File: src/rtl/product_bcd_display_pkg.sv
// Shared types and constants for the product BCD display stage:
// FSM states, active-low seven-segment codes and the double-dabble nibble adjust.
package product_bcd_display_pkg;

  localparam int unsigned BcdDigits   = 3;
  localparam int unsigned NibbleWidth = 4;
  localparam int unsigned BcdWidth    = BcdDigits * NibbleWidth;

  typedef enum logic [1:0] {
    StIdle,
    StShift,
    StDone
  } state_e;

  // Active-low segments ordered {g,f,e,d,c,b,a}.
  localparam logic [6:0] SEG_0     = 7'h40;
  localparam logic [6:0] SEG_1     = 7'h79;
  localparam logic [6:0] SEG_2     = 7'h24;
  localparam logic [6:0] SEG_3     = 7'h30;
  localparam logic [6:0] SEG_4     = 7'h19;
  localparam logic [6:0] SEG_5     = 7'h12;
  localparam logic [6:0] SEG_6     = 7'h02;
  localparam logic [6:0] SEG_7     = 7'h78;
  localparam logic [6:0] SEG_8     = 7'h00;
  localparam logic [6:0] SEG_9     = 7'h10;
  localparam logic [6:0] SEG_BLANK = 7'h7F;

  // Pre-shift correction; nibbles never exceed 9, so +3 cannot carry out.
  function automatic logic [NibbleWidth-1:0] dd_adjust(input logic [NibbleWidth-1:0] nib);
    return (nib >= 4'd5) ? nib + 4'd3 : nib;
  endfunction

endpackage

File: src/rtl/product_bcd_display_if.sv
// Product-in / BCD-and-segments-out bundle for product_bcd_display.
// master drives PRODUCT/IN_VALID; slave is the display stage.
interface product_bcd_display_if
  import product_bcd_display_pkg::*;
#(
  parameter int unsigned WIDTH = 8
);

  logic [WIDTH-1:0]    PRODUCT;
  logic                IN_VALID;
  logic                IN_READY;
  logic [BcdWidth-1:0] BCD;
  logic                DONE;
  logic                BUSY;
  logic [6:0]          HEX0;
  logic [6:0]          HEX1;
  logic [6:0]          HEX2;

  modport master (
    output PRODUCT, IN_VALID,
    input  IN_READY, BCD, DONE, BUSY, HEX0, HEX1, HEX2
  );

  modport slave (
    input  PRODUCT, IN_VALID,
    output IN_READY, BCD, DONE, BUSY, HEX0, HEX1, HEX2
  );

endinterface

File: src/rtl/product_bcd_display_hex_to_seven_seg.sv
// Combinational 4-bit digit to active-low seven-segment decoder.
// Codes above 9 cannot occur in BCD and decode to blank.
module hex_to_seven_seg
  import product_bcd_display_pkg::*;
(
  input  logic [3:0] digit_i,
  output logic [6:0] seg_o
);

  always_comb begin
    seg_o = SEG_BLANK;
    case (digit_i)
      4'd0:    seg_o = SEG_0;
      4'd1:    seg_o = SEG_1;
      4'd2:    seg_o = SEG_2;
      4'd3:    seg_o = SEG_3;
      4'd4:    seg_o = SEG_4;
      4'd5:    seg_o = SEG_5;
      4'd6:    seg_o = SEG_6;
      4'd7:    seg_o = SEG_7;
      4'd8:    seg_o = SEG_8;
      4'd9:    seg_o = SEG_9;
      default: seg_o = SEG_BLANK;
    endcase
  end

endmodule

File: src/rtl/product_bcd_display.sv
// Sequential double-dabble binary-to-BCD converter driving three seven-segment digits.
// Optional leading-zero blanking on HEX1/HEX2: PRODUCT_BCD_LEADING_ZERO_BLANK_EN.
module product_bcd_display
  import product_bcd_display_pkg::*;
#(
  parameter int unsigned WIDTH = 8
) (
  input logic                  CLOCK_50,
  input logic                  RESET,
  product_bcd_display_if.slave bus_io
);

  localparam int unsigned        CntWidth   = $clog2(WIDTH);
  localparam int unsigned        ShiftWidth = BcdWidth + WIDTH;
  localparam logic [CntWidth-1:0] LastCnt   = CntWidth'(WIDTH - 1);

`ifdef PRODUCT_BCD_LEADING_ZERO_BLANK_EN
  localparam logic [6:0] LeadRst = SEG_BLANK;
`else
  localparam logic [6:0] LeadRst = SEG_0;
`endif

  state_e                state_q, state_d;
  logic [ShiftWidth-1:0] shift_q, shift_d, shift_shl;
  logic [CntWidth-1:0]   cnt_q, cnt_d;
  logic [BcdWidth-1:0]   bcd_q, bcd_d, bcd_adj, bcd_next;
  logic [6:0]            hex0_q, hex0_d, hex1_q, hex1_d, hex2_q, hex2_d;
  logic [6:0]            seg0, seg1, seg2;
  logic                  in_ready, busy, done;
  logic                  accept;

  assign accept = in_ready && bus_io.IN_VALID;

  // State register
  always_ff @(posedge CLOCK_50) begin
    if (RESET) begin
      state_q <= StIdle;
    end else begin
      state_q <= state_d;
    end
  end

  // Next-state logic
  always_comb begin
    state_d = state_q;
    unique case (state_q)
      StIdle:  if (accept) state_d = StShift;
      StShift: if (cnt_q == LastCnt) state_d = StDone;
      StDone:  state_d = StIdle;
      default: state_d = StIdle;
    endcase
  end

  // Moore outputs; RESET forces IN_READY low so a same-cycle IN_VALID is dropped
  always_comb begin
    in_ready = 1'b0;
    busy     = 1'b0;
    done     = 1'b0;
    unique case (state_q)
      StIdle:  in_ready = !RESET;
      StShift: busy     = 1'b1;
      StDone:  done     = 1'b1;
      default: ;
    endcase
  end

  // One double-dabble iteration: correct every nibble, then shift the whole register
  always_comb begin
    for (int unsigned i = 0; i < BcdDigits; i++) begin
      bcd_adj[i*NibbleWidth +: NibbleWidth] =
          dd_adjust(shift_q[WIDTH + i*NibbleWidth +: NibbleWidth]);
    end
  end

  assign shift_shl = {bcd_adj, shift_q[WIDTH-1:0]} << 1;
  assign bcd_next  = shift_shl[ShiftWidth-1 -: BcdWidth];

  hex_to_seven_seg u_dec0 (
    .digit_i (bcd_next[3:0]),
    .seg_o   (seg0)
  );

  hex_to_seven_seg u_dec1 (
    .digit_i (bcd_next[7:4]),
    .seg_o   (seg1)
  );

  hex_to_seven_seg u_dec2 (
    .digit_i (bcd_next[11:8]),
    .seg_o   (seg2)
  );

  always_comb begin
    shift_d = shift_q;
    cnt_d   = cnt_q;
    bcd_d   = bcd_q;
    hex0_d  = hex0_q;
    hex1_d  = hex1_q;
    hex2_d  = hex2_q;
    unique case (state_q)
      StIdle: begin
        if (accept) begin
          shift_d = ShiftWidth'(bus_io.PRODUCT);
          cnt_d   = '0;
        end
      end
      StShift: begin
        shift_d = shift_shl;
        cnt_d   = cnt_q + 1'b1;
        if (cnt_q == LastCnt) begin
          bcd_d  = bcd_next;
          hex0_d = seg0;
`ifdef PRODUCT_BCD_LEADING_ZERO_BLANK_EN
          hex1_d = (bcd_next[11:4] == 8'h00) ? SEG_BLANK : seg1;
          hex2_d = (bcd_next[11:8] == 4'h0)  ? SEG_BLANK : seg2;
`else
          hex1_d = seg1;
          hex2_d = seg2;
`endif
        end
      end
      default: ;
    endcase
  end

  always_ff @(posedge CLOCK_50) begin
    if (RESET) begin
      shift_q <= '0;
      cnt_q   <= '0;
      bcd_q   <= '0;
      hex0_q  <= SEG_0;
      hex1_q  <= LeadRst;
      hex2_q  <= LeadRst;
    end else begin
      shift_q <= shift_d;
      cnt_q   <= cnt_d;
      bcd_q   <= bcd_d;
      hex0_q  <= hex0_d;
      hex1_q  <= hex1_d;
      hex2_q  <= hex2_d;
    end
  end

  assign bus_io.IN_READY = in_ready;
  assign bus_io.BUSY     = busy;
  assign bus_io.DONE     = done;
  assign bus_io.BCD      = bcd_q;
  assign bus_io.HEX0     = hex0_q;
  assign bus_io.HEX1     = hex1_q;
  assign bus_io.HEX2     = hex2_q;

endmodule

File: src/flat_wrapper.sv
// flat-port wrapper written by rule: the top's interface ports become plain ports
module product_bcd_display_flat import product_bcd_display_pkg::*;
#(
  parameter int unsigned WIDTH = 8
)
  (CLOCK_50, RESET, bus_io_PRODUCT, bus_io_IN_VALID, bus_io_IN_READY, bus_io_BCD, bus_io_DONE, bus_io_BUSY, bus_io_HEX0, bus_io_HEX1, bus_io_HEX2);
  product_bcd_display_if #(.WIDTH(WIDTH)) bus_io_i ();
  input logic CLOCK_50;
  input logic RESET;
  input wire logic [$bits(bus_io_i.PRODUCT)-1:0] bus_io_PRODUCT;
  input wire logic [$bits(bus_io_i.IN_VALID)-1:0] bus_io_IN_VALID;
  output wire logic [$bits(bus_io_i.IN_READY)-1:0] bus_io_IN_READY;
  output wire logic [$bits(bus_io_i.BCD)-1:0] bus_io_BCD;
  output wire logic [$bits(bus_io_i.DONE)-1:0] bus_io_DONE;
  output wire logic [$bits(bus_io_i.BUSY)-1:0] bus_io_BUSY;
  output wire logic [$bits(bus_io_i.HEX0)-1:0] bus_io_HEX0;
  output wire logic [$bits(bus_io_i.HEX1)-1:0] bus_io_HEX1;
  output wire logic [$bits(bus_io_i.HEX2)-1:0] bus_io_HEX2;
  assign bus_io_i.PRODUCT = bus_io_PRODUCT;
  assign bus_io_i.IN_VALID = bus_io_IN_VALID;
  assign bus_io_IN_READY = bus_io_i.IN_READY;
  assign bus_io_BCD = bus_io_i.BCD;
  assign bus_io_DONE = bus_io_i.DONE;
  assign bus_io_BUSY = bus_io_i.BUSY;
  assign bus_io_HEX0 = bus_io_i.HEX0;
  assign bus_io_HEX1 = bus_io_i.HEX1;
  assign bus_io_HEX2 = bus_io_i.HEX2;
  product_bcd_display #(.WIDTH(WIDTH)) u_core (.CLOCK_50(CLOCK_50), .RESET(RESET), .bus_io(bus_io_i));
endmodule
File: config.mk
export PLATFORM = asap7
export DESIGN_NAME = product_bcd_display_flat
export DESIGN_NICKNAME = d
export VERILOG_FILES = /design/src/rtl/product_bcd_display_pkg.sv /design/src/rtl/product_bcd_display_if.sv /design/src/rtl/product_bcd_display_hex_to_seven_seg.sv /design/src/rtl/product_bcd_display.sv /design/src/flat_wrapper.sv
export SDC_FILE = /design/constraint.sdc
export NUM_CORES = 1
export LEC_CHECK = 0
export BUFFER_PORTS_ARGS = -buffer_cell BUFx4_ASAP7_75t_R
export CAP_MARGIN = 20
export CORE_MARGIN = 1
export CORE_UTILIZATION = 63
export CORNER = BC
export CTS_CLUSTER_DIAMETER = 8
export DETAILED_ROUTE_END_ITERATION = 8
export PLACE_DENSITY = 0.92
export SKIP_CTS_REPAIR_TIMING = 1
export SYNTH_ARGS = -nofsm -noshare
export SYNTH_HDL_FRONTEND = slang
export SYNTH_SLANG_ARGS = --single-unit
File: constraint.sdc
# times in ps, capacitances in fF
create_clock -name CLOCK_50 -period 290 [get_ports CLOCK_50]
set_clock_uncertainty 5 [all_clocks]
set_input_delay 29 -clock CLOCK_50 [delete_from_list [all_inputs] [get_ports CLOCK_50]]
set_output_delay 29 -clock CLOCK_50 [all_outputs]
set_load 1 [all_outputs]
==> results.txt, run 1 <==
status = completed
Worst slew margin = 66.7%
clk sink count = 58
die width = 10.8 um
Reg2Reg Capture Point = u_core.bus_io.HEX2[1]
most frequent CP cell = INVx1
final worst slack = 39.5 ps
CP endpoint = bus_io_BUSY
R2R Setup Slk = 66 ps
DRT iter0 DRCs = 91
CP max FO = 17
worst hold slack = 2.06 ps
first-pass GRT wire length = 1480 um
Crit-path slowest cell = NAND2x1
Root Driver = BUFx2
CP arrival = 217 ps
max cap viols = 0
syn nets = 385
area grow syn2layout = 12.9%
vias in the first global route = 3294
worst path cell trace = INVx1, NAND2x1, INVx1, BUFx4
Highest Signal Layer = M5
max-slew violations = 0
M4 wire len = 92 um
Syn. warnings = 1
# H-tree levels = 3
most frequent cells in the layout = 58 x DFFHQNx1, 51 x INVx1, 46 x BUFx4
Place WS = 68.6 ps
CTS tree = built
slew at the pin with the worst max-slew slack = 107 ps
Boundary Pins = 47
fin util = 72.6%
Reg clk slew, reported paths = 23 ps
startpoint types = flip-flop
M3 wire length = 468 um
RSZ-0062 raised after global routing = no
Hold WC Path Type = in2reg
Die H = 10.8 um
largest net degree at the start of global routing = 23
GRT Overall Usage = 10.0%
syn avg cell area = 0.129 um2
CTS max path bufs = 2
power per cell area = 11300 mW/mm2
clock latency on the worst-skew pair = 45 ps
synthesized area = 48.3 um2
Final Cycle Share = 86.4%
Die ar. = 116 um2
fillers = 383
total grt overflow = 0
CTS buffer count = 9
final WL = 902 um
Wirelength per Cell = 1.89 um
synth unique cells = 40
Final Net Count = 420
Max Clock Freq = 3.99 GHz
commonest non-fill, non-tap cell in the layout = DFFHQNx1
critical path class = reg2out
initial core utilization = 64.3%
FF-to-FF path depth = 5
via count = 3528
Syn Inst Count = 374
port bufs = 46
core area = 75.1 um2
Seq/Total Area, Yosys = 35.0%
final hold vios = 0
min Tclk post-route = 251 ps
DR vias/cell = 7.40
Setup TNS Final = 0 ps
fraction of layout cells with a size suffix above 1 = 33.9%
Pleak = 35.2 nW
RePlAce Congestion = 0.618
VDD IR max = 3.34 mV
hold path depth = 2
DP HPWL = 669 um
worst setup path start = u_core.state_q[0]
DRC viols = 0
antenna cell count = 0
Req. time, crit path = 256 ps
Setup crit end kind = output pin
ANT nets after route = 0
Synth Register Bits = 58
final setup violation count = 0
worst reg2reg startpoint = u_core.shift_q[13]
Pre-Repair DR Iteration Count = 4
M2 wire length = 302 um
crit-path max cell delay = 52 ps
Rows = 32
==> synthesized netlist by cell type, drive strengths merged <==
library cell  number  area, um2
AO33               1      0.146
AOI211            10       1.75
OAI21              4      0.467
AO21              21       1.85
AND4               5      0.510
OR3               23       2.01
NAND2             26       2.39
OR2                5      0.437
AOI221             4      0.816
OA211             15       1.75
AO32               3      0.350
AOI21              3      0.350
NOR3               2      0.321
AND3              12       1.05
OA21              19       1.94
BUF               27       2.43
AO221              1      0.146
XNOR2              6      0.991
AND2              18       1.57
OAI22             27       3.94
MAJ                3      0.394
AO211              2      0.467
XOR2               1      0.160
OR5                1      0.117
DFFHQN            58       16.9
AND5               1      0.117
INV               53       2.38
NOR2              10      0.933
NAND3              4      0.642
OR4                8      0.816
AO22               1      0.131
==> layout make-up <==
class / count / area (um2) / share of cell area (%)
clock buffers: 15 / 1.66 / 3.05
inverters: 53 / 2.38 / 4.36
multi-input cells: 236 / 26.6 / 48.7
flip-flops and latches: 58 / 16.9 / 31.0
well taps: 64 / 1.87 / 3.42
repair buffers: 51 / 5.12 / 9.39
==> where the power goes <==
part / switching, W / internal, W
clock: 0.000109 / 0.000131
combinational: 0.0000350 / 0.0000261
sequential: 0.00000888 / 0.000309
total: 0.000153 / 0.000466
==> worst max-delay path: cells and delay by family, from the launching register on <==
kind                   cells  cell delay (ps)
and+or+nand+nor            1               52
buffers and inverters      3               67
DFF                        1               50
==> registers in the layout, indices dropped and copies added, names as in the netlist <==
signal	flops
u_core.shift_q	20
u_core.bus_io.BCD	12
u_core.bus_io.HEX0	7
u_core.bus_io.HEX1	7
u_core.bus_io.HEX2	7
u_core.cnt_q	3
u_core.state_q	2
==> kinds of logic (layout without fill, tap and decap cells) <==
group	count (synthesis)	in the layout	synth area share, %
AO/OA/AOI/OAI	111	111	29.2
XOR/XNOR	7	7	2.39
adder cells (fa/ha/maj)	3	3	0.815
buffers and inverters	80	119	9.96
flip-flops	58	58	35.0
AND/OR/NAND/NOR	115	115	22.6
==> how the worst min path moves through the flow <==
stage | from | endpoint | slack [ps]
global placement | u_core.bus_io.HEX1[4] | u_core.bus_io.HEX1[4] | 30
floorplan | bus_io_IN_VALID | u_core.state_q[0] | 27
finish | RESET | u_core.cnt_q[1] | 2
detailed placement | u_core.bus_io.HEX2[4] | u_core.bus_io.HEX2[4] | 30
CTS | bus_io_IN_VALID | u_core.state_q[0] | -2
global route | RESET | u_core.cnt_q[0] | 1
==> routing by layer <==
metal	vias up	track usage, %
M7	-	0
M6	0	0
M5	0	4.32
M4	56	2.51
M3	222	21.0
M2	1877	21.0
M1	1373	-
==> stage by stage <==
| step | std cells | power (W) | cell area [um2] |
|---|---|---|---|
| after floorplan | 374 | 0.000380 | 48.3 |
| after global placement | 461 | 0.000389 | 52.8 |
| after detailed placement | 461 | 0.000390 | 52.8 |
| after CTS | 476 | 0.000618 | 54.4 |
| after global routing | 477 | 0.000631 | 54.5 |
| final | 477 | 0.000618 | 54.5 |
(Power assumes the default switching activity.)
==> inputs of run 2 (changes only) <==
--- a/config.mk
+++ b/config.mk
@@ -8,11 +8,11 @@
 export BUFFER_PORTS_ARGS = -buffer_cell BUFx4_ASAP7_75t_R
 export CAP_MARGIN = 20
 export CORE_MARGIN = 1
-export CORE_UTILIZATION = 63
+export CORE_UTILIZATION = 40
 export CORNER = BC
 export CTS_CLUSTER_DIAMETER = 8
 export DETAILED_ROUTE_END_ITERATION = 8
-export PLACE_DENSITY = 0.92
+export PLACE_DENSITY = 0.65
 export SKIP_CTS_REPAIR_TIMING = 1
 export SYNTH_ARGS = -nofsm -noshare
 export SYNTH_HDL_FRONTEND = slang
==> run 2 against run 1 <==
Effect of this change: cell count up 3.6%; global-route usage down 3.1 points; clock-buffer cell count down 1; setup slack better by 4.1 ps; clock power up 4%; critical path depth unchanged; non-clock buffer count up 1; register-to-register slack better by 5 ps; sequential share of layout area down 0.34 points; routed wire length up 2.2%; via count down 1.0%; critical path type unchanged; largest power group unchanged.
==> results.txt, run 2 (synthesized netlist as in run 1, its figures left out) <==
Max Clock Freq = 4.06 GHz
slew at the pin with the worst max-slew slack = 108 ps
Worst slew margin = 66.3%
first-pass GRT wire length = 1500 um
via count = 3491
final setup violation count = 0
sequential share of power = 50.7%
CTS buffer count = 9
die width = 13.0 um
port bufs = 46
Wirelength per Cell = 1.87 um
DRC viols = 0
M2 wire length = 363 um
CP max FO = 17
Setup crit end kind = output pin
Area after DPL = 53.3 um2
Root Driver = BUFx4
Reg clk slew, reported paths = 15 ps
Pint = 0.000475 W
Most flops, register = u_core.shift_q
DR vias/cell = 7.07
Pleak = 35.4 nW
DRT iter0 DRCs = 106
CTS tree = built
fin util = 46.8%
Setup TNS Final = 0 ps
M3 wire length = 445 um
max-slew violations = 0
core area = 118 um2
status = completed
min Tclk post-route = 246 ps
largest net degree at the start of global routing = 23
CTS max path bufs = 2
Die ar. = 169 um2
final design area excluding fillers = 55.1 um2
Rows = 40
area grow syn2layout = 14.1%
max reg flops = 20
startpoint types = flip-flop
clk sink count = 58
# H-tree levels = 3
RSZ-0062 raised after global routing = no
Pre-Repair DR Iteration Count = 6
Final Net Count = 421
fraction of layout cells with a size suffix above 1 = 34.1%
GRT Overall Usage = 6.96%
power per cell area = 11400 mW/mm2
Req. time, crit path = 256 ps
vias in the first global route = 3266
RePlAce Congestion = 0.530
clock latency on the worst-skew pair = 46 ps
ANT nets after route = 0
Die H = 13.0 um
initial core utilization = 41.0%
M4 wire len = 79 um
VDD IR max = 3.91 mV
CP arrival = 212 ps
critical path class = reg2out
antenna cell count = 0
max cap viols = 0
DP HPWL = 686 um
Net Sw Frac = 24.5%
Boundary Pins = 47
final WL = 922 um
Net Sw Power = 0.000154 W
final hold vios = 0
total grt overflow = 0
worst hold slack = 3.78 ps
Hold WC Path Type = in2reg
Final Cycle Share = 85.0%
clock power share = 39.6%
commonest non-fill, non-tap cell in the layout = DFFHQNx1
combinational share of power = 9.7%
most frequent cells in the layout = 58 x DFFHQNx1, 55 x BUFx4, 51 x INVx1
run 2: cell types whose count changed in the layout (fill, tap and decap cells not counted):
cell | previous run | this run
INVx3 | 0 | 1
BUFx4f | 2 | 1
BUFx3 | 4 | 5
BUFx4 | 46 | 55
BUFx2 | 11 | 3
BUFx12 | 3 | 2
run 2: metrics by stage:
| step | total power (W) | setup WS (ps) | std cells |
|---|---|---|---|
| floorplan | 0.000380 | 94.8 | 374 |
| global placement | 0.000390 | 72.4 | 478 |
| detailed placement | 0.000390 | 69.2 | 478 |
| CTS | 0.000631 | 42.5 | 493 |
| global route | 0.000645 | 33.2 | 494 |
| finish | 0.000629 | 43.6 | 494 |
run 2: final timing paths:
kind / from / to / slack, ps / cells past startpoint
worst max-delay path: u_core.state_q[0] / bus_io_BUSY / 44 / 4
worst min-delay path: RESET / u_core.cnt_q[0] / 4 / 2
worst max register to register: u_core.shift_q[13] / u_core.bus_io.HEX2[1] / 71 / 5
worst min register to register: u_core.bus_io.BCD[10] / u_core.bus_io.BCD[10] / 31 / 1
run 2: power by group through the flow:
| stage | Sequential, W | Combinational, W | Clock [W] |
|---|---|---|---|
| floorplan | 0.000326 | 0.0000539 | 0 |
| global placement | 0.000329 | 0.0000607 | 0 |
| detailed placement | 0.000329 | 0.0000610 | 0 |
| CTS | 0.000319 | 0.0000612 | 0.000250 |
| global route | 0.000319 | 0.0000640 | 0.000262 |
| finish | 0.000319 | 0.0000610 | 0.000249 |
run 2: critical path: stages (launching register included):
cell,delay (ps)
DFFHQNx1,48
INVx1,16
NAND2x1,51
INVx1,24
BUFx4,26
run 2: per-layer routing:
layer	part of all wire (%)	GRT usage, %
M7	0	0
M6	0	0
M5	3.7	2.55
M4	8.6	2.82
M3	48	13.4
M2	39	15.4
run 2: layout make-up:
class	instances	area, um2
clock buffer	14	1.65
clock inverter	1	0.0729
fill	577	62.7
inverter	53	2.38
multi-input combinational	236	26.6
sequential	58	16.9
tap	80	2.33
timing repair buffer	52	5.21
